===== src/rtl/sram_arb_pkg.sv =====
// ============================================================================
// sram_arb_pkg : shared widths and FSM encoding for the SRAM port arbiter
// Rev 1.0
// ============================================================================
`default_nettype none
`timescale 1ns/1ps

package sram_arb_pkg;

  localparam int SRAM_ADDR_W = 20;
  localparam int SRAM_DATA_W = 8;

  typedef enum logic [1:0] {
    S_IDLE    = 2'd0,
    S_WAIT_RD = 2'd1,
    S_WAIT_WR = 2'd2,
    S_DONE    = 2'd3
  } arb_state_t;

endpackage

`default_nettype wire


===== src/rtl/sram_port_arb_if.sv =====
// ============================================================================
// sram_port_arb_if : requester-side and downstream-side bus of the arbiter
// Rev 1.0
// ============================================================================
`default_nettype none
`timescale 1ns/1ps

interface sram_port_arb_if #(
  parameter int NREQ = 4
) ();
  import sram_arb_pkg::*;

  logic [NREQ-1:0]             rq_begin_rd;
  logic [NREQ-1:0]             rq_begin_wr;
  logic [NREQ*SRAM_ADDR_W-1:0] rq_addr;
  logic [NREQ*SRAM_DATA_W-1:0] rq_data_wr;
  logic [NREQ-1:0]             rq_finish;
  logic [SRAM_DATA_W-1:0]      rq_data_rd;

  logic                        m_begin_rd;
  logic                        m_begin_wr;
  logic [SRAM_ADDR_W-1:0]      m_addr;
  logic [SRAM_DATA_W-1:0]      m_data_wr;
  logic                        m_finish;
  logic [SRAM_DATA_W-1:0]      m_data_rd;

  // Arbiter view: serves the requesters and masters the downstream port.
  modport master (
    input  rq_begin_rd, rq_begin_wr, rq_addr, rq_data_wr,
    output rq_finish, rq_data_rd,
    output m_begin_rd, m_begin_wr, m_addr, m_data_wr,
    input  m_finish, m_data_rd
  );

  modport slave (
    output rq_begin_rd, rq_begin_wr, rq_addr, rq_data_wr,
    input  rq_finish, rq_data_rd,
    input  m_begin_rd, m_begin_wr, m_addr, m_data_wr,
    output m_finish, m_data_rd
  );

endinterface

`default_nettype wire


===== src/rtl/rr_pick.sv =====
// ============================================================================
// rr_pick : combinational rotating-priority picker (search starts at last+1).
// Macro SRAM_ARB_RR_EN: undefined -> plain lowest-index priority encoder.
// Rev 1.0
// ============================================================================
`default_nettype none
`timescale 1ns/1ps

module rr_pick #(
  parameter int NREQ = 4,
  parameter int GW   = 2
) (
  input  logic [NREQ-1:0] req,
`ifdef SRAM_ARB_RR_EN
  input  logic [GW-1:0]   last,
`endif
  output logic [GW-1:0]   g,
  output logic            any
);

`ifdef SRAM_ARB_RR_EN
  logic [GW-1:0] idx;

  always_comb begin
    g   = '0;
    any = 1'b0;
    idx = '0;
    for (int k = 1; k <= NREQ; k++) begin
      idx = GW'((int'(last) + k) % NREQ);
      if (!any && req[idx]) begin
        g   = idx;
        any = 1'b1;
      end
    end
  end
`else
  always_comb begin
    g   = '0;
    any = 1'b0;
    // Descending scan so the lowest set index is the final winner.
    for (int k = NREQ - 1; k >= 0; k--) begin
      if (req[k[GW-1:0]]) begin
        g   = k[GW-1:0];
        any = 1'b1;
      end
    end
  end
`endif

endmodule

`default_nettype wire


===== src/rtl/sram_port_arb.sv =====
// ============================================================================
// sram_port_arb : shares one byte-wide SRAM client port among NREQ requesters.
// Macro SRAM_ARB_RR_EN: round-robin grant when defined, else fixed priority.
// Rev 1.0
// ============================================================================
`default_nettype none
`timescale 1ns/1ps

module sram_port_arb
  import sram_arb_pkg::*;
#(
  parameter int NREQ    = 4,
  parameter int GW      = 2,
  parameter int WR_WAIT = 12
) (
  input  logic                  clk,
  input  logic                  reset,
  sram_port_arb_if.master       bus
);

  localparam int CW = $clog2(WR_WAIT + 1);

  arb_state_t      state, state_n;
  logic [NREQ-1:0] pend_rd, pend_wr, pend_busy, done_vec;
  logic [GW-1:0]   gnt, g;
  logic [CW-1:0]   cnt;
  logic            any, grant, grant_rd;

`ifdef SRAM_ARB_RR_EN
  logic [GW-1:0]   last;
`endif

  assign pend_busy = pend_rd | pend_wr;
  assign grant_rd  = pend_rd[g];

  rr_pick #(
    .NREQ (NREQ),
    .GW   (GW)
  ) u_pick (
    .req  (pend_busy),
`ifdef SRAM_ARB_RR_EN
    .last (last),
`endif
    .g    (g),
    .any  (any)
  );

  always_ff @(posedge clk) begin
    if (reset) state <= S_IDLE;
    else       state <= state_n;
  end

  always_comb begin
    state_n = state;
    grant   = 1'b0;
    case (state)
      S_IDLE: begin
        if (any) begin
          grant   = 1'b1;
          state_n = grant_rd ? S_WAIT_RD : S_WAIT_WR;
        end
      end
      S_WAIT_RD: if (bus.m_finish) state_n = S_DONE;
      S_WAIT_WR: if (cnt == '0)    state_n = S_DONE;
      S_DONE:    state_n = S_IDLE;
      default:   state_n = S_IDLE;
    endcase
  end

  always_comb begin
    done_vec = '0;
    if (state == S_DONE) done_vec[gnt] = 1'b1;
  end

  always_ff @(posedge clk) begin
    if (reset) begin
      pend_rd        <= '0;
      pend_wr        <= '0;
      gnt            <= '0;
      cnt            <= '0;
      bus.m_begin_rd <= 1'b0;
      bus.m_begin_wr <= 1'b0;
      bus.m_addr     <= '0;
      bus.m_data_wr  <= '0;
      bus.rq_finish  <= '0;
      bus.rq_data_rd <= '0;
`ifdef SRAM_ARB_RR_EN
      last           <= GW'(NREQ - 1);
`endif
    end else begin
      // A begin pulse is only accepted when the requester has nothing pending;
      // a read wins over a simultaneous write.
      pend_rd <= (pend_rd & ~done_vec) | (bus.rq_begin_rd & ~pend_busy);
      pend_wr <= (pend_wr & ~done_vec) |
                 (bus.rq_begin_wr & ~bus.rq_begin_rd & ~pend_busy);

      bus.m_begin_rd <= grant &  grant_rd;
      bus.m_begin_wr <= grant & ~grant_rd;
      bus.rq_finish  <= done_vec;

      if (grant) begin
        bus.m_addr    <= bus.rq_addr[int'(g)*SRAM_ADDR_W +: SRAM_ADDR_W];
        bus.m_data_wr <= bus.rq_data_wr[int'(g)*SRAM_DATA_W +: SRAM_DATA_W];
        gnt           <= g;
`ifdef SRAM_ARB_RR_EN
        last          <= g;
`endif
        if (!grant_rd) cnt <= CW'(WR_WAIT - 1);
      end

      if (state == S_WAIT_WR && cnt != '0) cnt <= cnt - CW'(1);

      if (state == S_WAIT_RD && bus.m_finish) bus.rq_data_rd <= bus.m_data_rd;
    end
  end

endmodule

`default_nettype wire


===== src/flat_wrapper.sv =====
// flat-port wrapper written by rule: the top's interface ports become plain ports
module sram_port_arb_flat import sram_arb_pkg::*;
#(
  parameter int NREQ    = 4,
  parameter int GW      = 2,
  parameter int WR_WAIT = 12
)
  (clk, reset, bus_rq_begin_rd, bus_rq_begin_wr, bus_rq_addr, bus_rq_data_wr, bus_rq_finish, bus_rq_data_rd, bus_m_begin_rd, bus_m_begin_wr, bus_m_addr, bus_m_data_wr, bus_m_finish, bus_m_data_rd);
  sram_port_arb_if #(.NREQ(NREQ)) bus_i ();
  input  logic clk;
  input  logic reset;
  input wire logic [$bits(bus_i.rq_begin_rd)-1:0] bus_rq_begin_rd;
  input wire logic [$bits(bus_i.rq_begin_wr)-1:0] bus_rq_begin_wr;
  input wire logic [$bits(bus_i.rq_addr)-1:0] bus_rq_addr;
  input wire logic [$bits(bus_i.rq_data_wr)-1:0] bus_rq_data_wr;
  output wire logic [$bits(bus_i.rq_finish)-1:0] bus_rq_finish;
  output wire logic [$bits(bus_i.rq_data_rd)-1:0] bus_rq_data_rd;
  output wire logic [$bits(bus_i.m_begin_rd)-1:0] bus_m_begin_rd;
  output wire logic [$bits(bus_i.m_begin_wr)-1:0] bus_m_begin_wr;
  output wire logic [$bits(bus_i.m_addr)-1:0] bus_m_addr;
  output wire logic [$bits(bus_i.m_data_wr)-1:0] bus_m_data_wr;
  input wire logic [$bits(bus_i.m_finish)-1:0] bus_m_finish;
  input wire logic [$bits(bus_i.m_data_rd)-1:0] bus_m_data_rd;
  assign bus_i.rq_begin_rd = bus_rq_begin_rd;
  assign bus_i.rq_begin_wr = bus_rq_begin_wr;
  assign bus_i.rq_addr = bus_rq_addr;
  assign bus_i.rq_data_wr = bus_rq_data_wr;
  assign bus_rq_finish = bus_i.rq_finish;
  assign bus_rq_data_rd = bus_i.rq_data_rd;
  assign bus_m_begin_rd = bus_i.m_begin_rd;
  assign bus_m_begin_wr = bus_i.m_begin_wr;
  assign bus_m_addr = bus_i.m_addr;
  assign bus_m_data_wr = bus_i.m_data_wr;
  assign bus_i.m_finish = bus_m_finish;
  assign bus_i.m_data_rd = bus_m_data_rd;
  sram_port_arb #(.NREQ(NREQ), .GW(GW), .WR_WAIT(WR_WAIT)) u_core (.clk(clk), .reset(reset), .bus(bus_i));
endmodule

===== config.mk =====
export PLATFORM = asap7
export DESIGN_NAME = sram_port_arb_flat
export DESIGN_NICKNAME = d
export VERILOG_FILES = /design/src/rtl/sram_arb_pkg.sv /design/src/rtl/sram_port_arb_if.sv /design/src/rtl/rr_pick.sv /design/src/rtl/sram_port_arb.sv /design/src/flat_wrapper.sv
export SDC_FILE = /design/constraint.sdc
export NUM_CORES = 1
export LEC_CHECK = 0
export BUFFER_PORTS_ARGS = -buffer_cell BUFx2_ASAP7_75t_R
export CAP_MARGIN = 20
export CORE_ASPECT_RATIO = 1.2
export CORE_UTILIZATION = 50
export CORNER = BC
export CTS_BUF_LIST = BUFx4_ASAP7_75t_R
export CTS_CLUSTER_SIZE = 12
export DETAILED_ROUTE_END_ITERATION = 8
export PLACE_DENSITY = 0.84
export SLEW_MARGIN = 10
export SYNTH_ARGS = -nofsm -noshare
export SYNTH_HDL_FRONTEND = slang
export SYNTH_SLANG_ARGS = --single-unit

===== constraint.sdc =====
# times in ps, capacitances in fF
create_clock -name clk -period 270 [get_ports clk]
set_input_delay 54 -clock clk [delete_from_list [all_inputs] [get_ports clk]]
set_output_delay 54 -clock clk [all_outputs]
set_load 2 [all_outputs]

==> reports/metrics.cfg, run 1 <==
[synthesis]
synthFlopType = DFFHQNx1
synthTopCellsByArea = DFFHQNx1, OA22x2, AO32x1
ys_warn_count = 1
synth_area_um2 = 48.4
synth_commonest_cells = INVx1, DFFHQNx1, BUFx2, AND3x1
yosysMostFrequentCell = INVx1
synth_seq_cells = 58
synth_top_area_share_pct = 34.9
synth_cells = 398
yosysUniqueCellTypes = 25
synth_largest_area_cell = DFFHQNx1
syn_nets = 529
syn_area_per_cell_um2 = 0.122
seq_area_frac_synth_pct = 34.9
synthArstFlopShare_pct = 0

[worst_setup_path]
critPathMaxStageDelay_ps = 57
crit_required_ps = 307
ff2ff_path_depth = 5
end_kind = register
path_cells = NAND2x1 -> BUFx3 -> OR5x1 -> AND3x1 -> AO32x1
crit_path_start_kind = register
r2r_start = u_core.pend_rd[1]$_SDFF_PP0_
worstReg2RegEnd = u_core.bus.m_data_wr[3]$_SDFFE_PP0P_
cp_data_arrival_time_ps = 253
crit_type = register to register
crit_slowest_cell = NAND2x1
critPathMaxFanout = 21
rrSetupSlack_ps = 53

[worst_hold_path]
holdPathEnd = u_core.bus.rq_data_rd[5]$_SDFFE_PP0P_
hp-class = input port to register
hp-start = bus_m_data_rd[5]
hold_depth = 2

[run_status]
status = completed

[placement]
portBuffers = 172
detailed_place.area_um2 = 61.3
hpwlAfterDp_um = 974
gp_congestion = 0.553

[power_and_ir_drop]
power_w = 0.00127
vdd_ir_drop_max_v = 0.00489
p_leak_nw = 36.1
cellPowerDensity_nw_per_um2 = 20200

[global_route]
grt_start_max_net_pins = 60
grt_pass1_wl_mm = 2.02
use_m2_pct = 23.3
grt.m3_usage_pct = 21.3
grtUsagem4_pct = 3.49
grt_pass1_vias = 4422
gr-max-usage-layer = M2
grt_overflow = 0
grtUsageTotal_pct = 11.1

[routing]
wl_per_cell_um = 2.04
drc = 0
wl_m4_um = 146
wl_m2_um = 444
drt_iter0_markers = 155
first_pass_iters = 4
drtAntennaViolNets = 0
via_per_inst = 7.19
route.m3.wl_um = 591
wirelength_mm = 1.29
vias = 4553

[timing]
finClkSkew_ps = 2.60
clock.fmax_mhz = 4610
setup_tns_ps = 0
whs_ps = 27.7
rsz0062_at_grt = false
maxSlewHeadroom_pct = 67.8
tightest_slew_ps = 103
finalWorstPathRequiredPeriod_ps = 217
final_hold_viol_count = 0
drv_slew = 0
fin_crit_sh_pct = 80.3
setup_viol_count_final = 0

[clocking]
clockBufferDepth = 2
cts_setup_buffers = 0
postCtsHoldBufs = 0
post_cts_resized = 0
cts-buffers-inserted = 9
cts.clk_slew.worst_paths_ps = 15
cts_sinks = 58
htreeDepth = 3
clk_latency_ps = 45
cts-root-buf = BUFx4
cts_tree = done

[floorplan]
floorplan.rows = 39
die_w_um = 11.0
die-area_um2 = 140
num_io_pins = 173
initial_utilization_pct = 51.6
die_height_um = 12.8
core_um2 = 93.8

[cells_and_area]
antenna_cells = 0
area_growth_pct = 29.5
nets = 681
drive_above_1_share_pct = 46.3
finalInstanceArea_um2 = 62.7

[run]
drv_cap = 0

-- sequential cells by signal (all words and copies together), names as in the netlist --
name and count:
u_core.pend_wr 4, u_core.bus.m_begin_wr 1, u_core.cnt 4, u_core.pend_rd 4
u_core.bus.m_addr 20, u_core.gnt 2, u_core.bus.rq_data_rd 8, u_core.state 2
u_core.bus.m_data_wr 8, u_core.bus.rq_finish 4, u_core.bus.m_begin_rd 1
-- how the worst max path moves through the flow --
stage,start,to,slack (ps)
after floorplan,u_core.pend_rd[0]$_SDFF_PP0_,u_core.bus.m_data_wr[6]$_SDFFE_PP0P_,65
after global placement,u_core.pend_rd[1]$_SDFF_PP0_,u_core.bus.m_data_wr[6]$_SDFFE_PP0P_,56
after detailed placement,u_core.pend_rd[1]$_SDFF_PP0_,u_core.bus.m_data_wr[6]$_SDFFE_PP0P_,53
after CTS,u_core.pend_rd[1]$_SDFF_PP0_,u_core.bus.m_data_wr[3]$_SDFFE_PP0P_,55
after global routing,u_core.pend_rd[1]$_SDFF_PP0_,u_core.bus.m_data_wr[4]$_SDFFE_PP0P_,47
final,u_core.pend_rd[1]$_SDFF_PP0_,u_core.bus.m_data_wr[3]$_SDFFE_PP0P_,53
-- placed cells by master (no fill, tap or decap), types with 2 or more instances in the layout --
| master | n |
|---|---|
| AND2x2 | 11 |
| AND3x1 | 31 |
| AND4x1 | 7 |
| AO21x1 | 6 |
| AO32x1 | 29 |
| AOI211x1 | 2 |
| AOI21x1 | 6 |
| BUFx2 | 172 |
| BUFx3 | 8 |
| BUFx4 | 12 |
| BUFx6f | 3 |
| DFFHQNx1 | 58 |
| INVx1 | 64 |
| INVx2 | 4 |
| NAND2x1 | 15 |
| NOR2x1 | 6 |
| OA211x2 | 12 |
| OA21x2 | 5 |
| OA22x2 | 28 |
| OAI21x1 | 4 |
| OAI22x1 | 3 |
| OR3x1 | 8 |
| OR4x1 | 29 |
| OR5x1 | 28 |
-- stage by stage --
step	setup WS [ps]	utilization, %	instances
2_1_floorplan	65.5	-	398
3_3_place_gp	55.9	65.3	617
3_5_place_dp	53.2	65.3	617
4_1_cts	54.6	66.9	633
5_1_grt	46.7	66.9	633
6_report	53.2	66.9	633
-- report_power, final --
group | switching [W] | internal [W] | total, W
registers | 0.0000444 | 0.000448 | 0.000492
logic | 0.000279 | 0.000265 | 0.000544
clock network | 0.000119 | 0.000110 | 0.000229
-- layer usage --
metal,vias up,share of wire (%)
M5,0,8.4
M7,-,0
M4,107,11
M1,1797,-
M3,387,46
M2,2262,34
M6,0,0
-- worst max-delay path: cells and delay by family, from the launching register on --
kind,cells,cell delay [ps]
and+or+nand+nor,3,96
DFF,1,55
AOI/OAI and AO/OA,1,18
buffers and inverters,1,35
-- cells by family (layout without fill, tap and decap cells) --
family / count (synthesis) / count (layout) / share of synthesized area (%)
AOI/OAI and AO/OA: 97 / 97 / 25.2
buffers and inverters: 106 / 263 / 12.2
DFF: 58 / 58 / 34.9
and+or+nand+nor: 137 / 137 / 27.6
-- cell type report --
cell class | count | area, µm²
Multi-Input combinational cell | 234 | 25.6
Timing Repair Buffer | 183 | 13.7
Sequential cell | 58 | 16.9
Fill cell | 552 | 31.1
Clock buffer | 12 | 1.22
Inverter | 64 | 2.80
Tap cell | 78 | 2.27
Clock inverter | 4 | 0.233
Power figures use the tool's default switching activity.
==> run 2: changes to the inputs <==
==> constraint.sdc (replaced) <==
# times in ps, capacitances in fF
create_clock -name clk -period 220 [get_ports clk]
set_input_delay 44 -clock clk [delete_from_list [all_inputs] [get_ports clk]]
set_output_delay 44 -clock clk [all_outputs]
set_load 2 [all_outputs]
==> run 2 against run 1 <==
Effect of this change:
- non-clock buffer count is 7 higher
- global-route usage up 0.21 points
- fmax grew 7.5%
- sequential share of layout area down 0.27 points
- wire length increased by 2.5%
==> reports/metrics.cfg, run 2 (same netlist as run 1, synthesis figures left out) <==
[run_status]
status = completed

[placement]
hpwlAfterDp_mm = 1.03
gp_congestion = 0.552
portBuffers = 172

[power_and_ir_drop]
p_leak_nw = 36.7
vdd_ir_drop_max_v = 0.00629
cellPowerDensity_nw_per_um2 = 24500

[timing]
finalWorstPathRequiredPeriod_ps = 202
tightest_slew_ps = 101
drv_slew = 0
setup_viol_count_final = 0
clock.fmax_mhz = 4960
finClkSkew_ps = 2.95
fin_crit_sh_pct = 91.7
setup_tns_ps = 0
rsz0062_at_grt = false
final_hold_viol_count = 0
maxSlewHeadroom_pct = 68.4

[clocking]
cts_setup_buffers = 0
htreeDepth = 3
clockBufferDepth = 2
cts_tree = done
clk_latency_ps = 46
cts-root-buf = BUFx4
postCtsHoldBufs = 0
post_cts_resized = 0
cts-buffers-inserted = 9
cts_sinks = 58
cts.clk_slew.worst_paths_ps = 16

[cells_and_area]
antenna_cells = 0
fillerInstances = 535
regMostFlops = u_core.bus.m_addr
postLayoutCoreUtil_pct = 67.5
layout_commonest_cell = BUFx2
drive_above_1_share_pct = 47.0
top_regs = u_core.bus.m_addr: 20 flops, u_core.bus.m_data_wr: 8 flops, u_core.bus.rq_data_rd: 8 flops
mostFrequentLayoutCells = BUFx2, INVx1, DFFHQNx1, AND3x1
largest_reg_flops = 20
nets = 688
area_growth_pct = 30.9

[worst_setup_path]
crit_path_start_kind = register
path_delay_family = compound AO/OA/AOI/OAI gates
crit_type = register to register
critPathMaxFanout = 14
path_buf_inv = 1
critPathMaxStageDelay_ps = 57
cp_data_arrival_time_ps = 247
crit_required_ps = 265
path_cells = AND4x2 -> AOI211x1 -> BUFx3 -> OA211x2 -> AO32x1
crit_slowest_cell = DFFHQNx1
end_kind = register

[floorplan]
die-area_um2 = 140
die_w_um = 11.0
floorplan.rows = 39
num_io_pins = 173
core_um2 = 93.8
die_height_um = 12.8
initial_utilization_pct = 51.6

[routing]
first_pass_iters = 4
vias = 4642
route.m3.wl_um = 631
drc = 0
wl_m2_um = 436
wl_per_cell_um = 2.07
wl_m4_um = 152
via_per_inst = 7.25
wirelength_mm = 1.32
drtAntennaViolNets = 0
drt_iter0_markers = 114

[global_route]
grt_pass1_vias = 4464
grt_start_max_net_pins = 35
grtUsageTotal_pct = 11.3
grt_overflow = 0
grt_pass1_wl_mm = 2.05

[worst_hold_path]
hp-class = input port to register

[run]
drv_cap = 0

run 2: cell count changes in the layout (fill, tap and decap cells not counted):
cell / delta
BUFx4: -3
INVx3: +1
INVx4: +1
INVx2: +1
BUFx3: +5
BUFx6f: +2
run 2: final timing paths:
check	from	end	slack, ps	cells after the start
worst max-delay path	u_core.pend_rd[1]$_SDFF_PP0_	u_core.bus.m_data_wr[6]$_SDFFE_PP0P_	18	5
worst min-delay path	bus_m_data_rd[1]	u_core.bus.rq_data_rd[1]$_SDFFE_PP0P_	17	2
worst max register to register	u_core.pend_rd[1]$_SDFF_PP0_	u_core.bus.m_data_wr[6]$_SDFFE_PP0P_	18	5
worst min register to register	u_core.bus.m_addr[12]$_SDFFE_PP0P_	u_core.bus.m_addr[12]$_SDFFE_PP0P_	46	2
run 2: layout make-up:
cell class	count	area [µm²]	area share, %
clock inverter	7	0.452	0.713
multi-input combinational	234	25.6	40.4
timing repair buffer	190	14.4	22.7
inverter	64	2.80	4.42
sequential	58	16.9	26.7
tap	78	2.27	3.59
clock buffer	9	0.919	1.45
run 2: report_power, final:
| group | total, W | internal [W] | switching [W] |
|---|---|---|---|
| Sequential | 0.000600 | 0.000549 | 0.0000509 |
| Combinational | 0.000689 | 0.000336 | 0.000352 |
| Clock | 0.000267 | 0.000109 | 0.000157 |
run 2: layer usage:
| layer | vias up | GRT usage (%) | share of wire [%] |
|---|---|---|---|
| M1 | 1811 | - | - |
| M2 | 2298 | 22.8 | 33 |
| M3 | 422 | 23.0 | 48 |
| M4 | 111 | 3.35 | 11 |
| M5 | 0 | 6.09 | 7.7 |
| M6 | 0 | 0 | 0 |
| M7 | - | 0 | 0 |
run 2: metrics by stage:
stage          setup WS, ps  cells  cell area, µm²  power, W  hold slack [ps]
2_1_floorplan          15.5    398            48.4   0.00113             42.8
3_3_place_gp           18.1    624            62.0   0.00129             44.4
3_5_place_dp           14.1    624            62.0   0.00130             45.7
4_1_cts                19.9    640            63.4   0.00156             16.7
5_1_grt                13.6    640            63.4   0.00160             13.9
6_report               18.2    640            63.4   0.00156             16.9
==> run 3: changes to the inputs <==
--- a/config.mk
+++ b/config.mk
@@ -7,7 +7,6 @@
 export LEC_CHECK = 0
 export BUFFER_PORTS_ARGS = -buffer_cell BUFx2_ASAP7_75t_R
 export CAP_MARGIN = 20
-export CORE_ASPECT_RATIO = 1.2
 export CORE_UTILIZATION = 50
 export CORNER = BC
 export CTS_BUF_LIST = BUFx4_ASAP7_75t_R
==> run 3 against run 2 <==
Effect of this change:
- combinational power up 1%
- wire length up 0.30%
- critical path depth unchanged
- via count up 1.8%
- die area down 0.13%
- power up 0.47%
- hold slack worse by 0.090 ps
- first-iteration DRC count up 9.6%
- global-route usage up 0.31 points
- cell count down 0.31%
- highest routed layer unchanged
==> reports/metrics.cfg, run 3 (same netlist as run 1, synthesis figures left out) <==
[timing]
setup_tns_ps = 0
tightest_slew_ps = 101
finClkSkew_ps = 2.48
rsz0062_at_grt = false
clock.fmax_mhz = 5350
setup_viol_count_final = 0
drv_slew = 0
maxSlewHeadroom_pct = 68.5
final_hold_viol_count = 0
fin_crit_sh_pct = 85.0
finalWorstPathRequiredPeriod_ps = 187

[clocking]
cts-buffers-inserted = 9
postCtsHoldBufs = 0
cts.clk_slew.worst_paths_ps = 16
cts_sinks = 58
clk_latency_ps = 46
cts_setup_buffers = 0
htreeDepth = 3
cts_tree = done
cts-root-buf = BUFx4
post_cts_resized = 0
clockBufferDepth = 2

[power_and_ir_drop]
clkPwrFrac_pct = 17.1
seq_power_share_pct = 38.2
power_w = 0.00156
switching_share_pct = 36.2
cellPowerDensity_nw_per_um2 = 24700
switching_power_w = 0.000565
internal_power_w = 0.000997
p_comb_share_pct = 44.7
p_leak_nw = 36.8
vdd_ir_drop_max_v = 0.00671

[worst_setup_path]
crit_required_ps = 265
end_kind = register
critical_path.startpoint = u_core.pend_wr[0]$_SDFF_PP0_
crit_type = register to register
ff2ff_path_depth = 5
r2r_start = u_core.pend_wr[0]$_SDFF_PP0_
endpoint = u_core.bus.m_addr[15]$_SDFFE_PP0P_
rrSetupSlack_ps = 33
critPathMaxFanout = 14
worstReg2RegEnd = u_core.bus.m_addr[15]$_SDFFE_PP0P_
cp_data_arrival_time_ps = 232
crit_path_start_kind = register

[floorplan]
num_io_pins = 173
initial_utilization_pct = 51.0
die_height_um = 11.8
core_um2 = 95.0
die-area_um2 = 140
floorplan.rows = 36
die_w_um = 11.8

[placement]
dp_cells = 622
detailed_place.area_um2 = 62.0
gp_congestion = 0.546
hpwlAfterDp_mm = 1.00
portBuffers = 172

[cells_and_area]
antenna_cells = 0
fillerInstances = 536
multi_input_area_um2 = 25.6
postLayoutCoreUtil_pct = 66.7
ff_latch_area_um2 = 16.9
layout_commonest_cell = BUFx2
top_regs = u_core.bus.m_addr: 20 flops, u_core.bus.m_data_wr: 8 flops, u_core.bus.rq_data_rd: 8 flops
nets = 692
final_cells = 638
largest_reg_flops = 20
mostFrequentLayoutCells = BUFx2, INVx1, DFFHQNx1, AND3x1
regMostFlops = u_core.bus.m_addr
drive_above_1_share_pct = 47.3
area_growth_pct = 30.9
finalInstanceArea_um2 = 63.4

[global_route]
grt.m3_usage_pct = 21.9
grt_pass1_wl_mm = 2.09
grt_pass1_vias = 4601
grt_start_max_net_pins = 51
grtUsageTotal_pct = 11.6
gr-max-usage-layer = M2
grtUsagem4_pct = 3.75
grt_overflow = 0
use_m2_pct = 25.6

[routing]
first_pass_iters = 4
drt_iter0_markers = 125
via_per_inst = 7.41
drtAntennaViolNets = 0
wirelength_mm = 1.33
wl_per_cell_um = 2.08
drc = 0
vias = 4725

[run]
drv_cap = 0

[worst_hold_path]
hp-class = input port to register

[run_status]
status = completed

run 3: cell count changes in the layout (fill, tap and decap cells not counted):
| cell | before | now |
|---|---|---|
| BUFx3 | 13 | 20 |
| BUFx6f | 5 | 2 |
| INVx2 | 5 | 4 |
| INVx3 | 1 | 2 |
run 3: final cells by class:
class                      count  share of cell area [%]
clock buffer                   9                    1.45
clock inverter                 7                   0.736
inverter                      64                    4.42
multi-input combinational    234                    40.4
sequential                    58                    26.7
tap                           72                    3.31
timing repair buffer         194                    23.0
run 3: power by group through the flow:
stage	clock (W)	sequential, W	combinational [W]
finish	0.000268	0.000597	0.000698
global route	0.000284	0.000601	0.000728
CTS	0.000271	0.000597	0.000697
detailed placement	0	0.000611	0.000695
global placement	0	0.000610	0.000686
floorplan	0	0.000603	0.000524
run 3: how the worst min path moves through the flow:
stage | startpoint | endpoint | depth (start not counted)
2_1_floorplan | u_core.cnt[3]$_SDFFE_PP0P_ | u_core.cnt[3]$_SDFFE_PP0P_ | 3
3_3_place_gp | u_core.cnt[3]$_SDFFE_PP0P_ | u_core.cnt[3]$_SDFFE_PP0P_ | 3
3_5_place_dp | u_core.cnt[3]$_SDFFE_PP0P_ | u_core.cnt[3]$_SDFFE_PP0P_ | 3
4_1_cts | bus_m_data_rd[0] | u_core.bus.rq_data_rd[0]$_SDFFE_PP0P_ | 2
5_1_grt | bus_m_data_rd[1] | u_core.bus.rq_data_rd[1]$_SDFFE_PP0P_ | 2
6_report | bus_m_data_rd[0] | u_core.bus.rq_data_rd[0]$_SDFFE_PP0P_ | 2
run 3: metal layers:
layer	share of wire, %	routed length, µm	up-vias
M1	-	-	1819
M2	33	436	2363
M3	45	599	433
M4	15	193	110
M5	7.2	96	0
M6	0	0	0
M7	0	0	-
run 3: through the flow:
step | hold slack, ps | worst slack (ps)
6_report | 16.8 | 33.1
3_5_place_dp | 45.8 | 28.9
3_3_place_gp | 44.4 | 32.6
2_1_floorplan | 42.8 | 15.5
5_1_grt | 14.5 | 26.1
4_1_cts | 16.4 | 34.0
run 3: critical path, cell delays in order, from the launching register on:
cell and delay, ps:
DFFHQNx1 50, AND4x2 39, AOI211x1 28, BUFx3 30
AND3x1 15, AO32x1 22
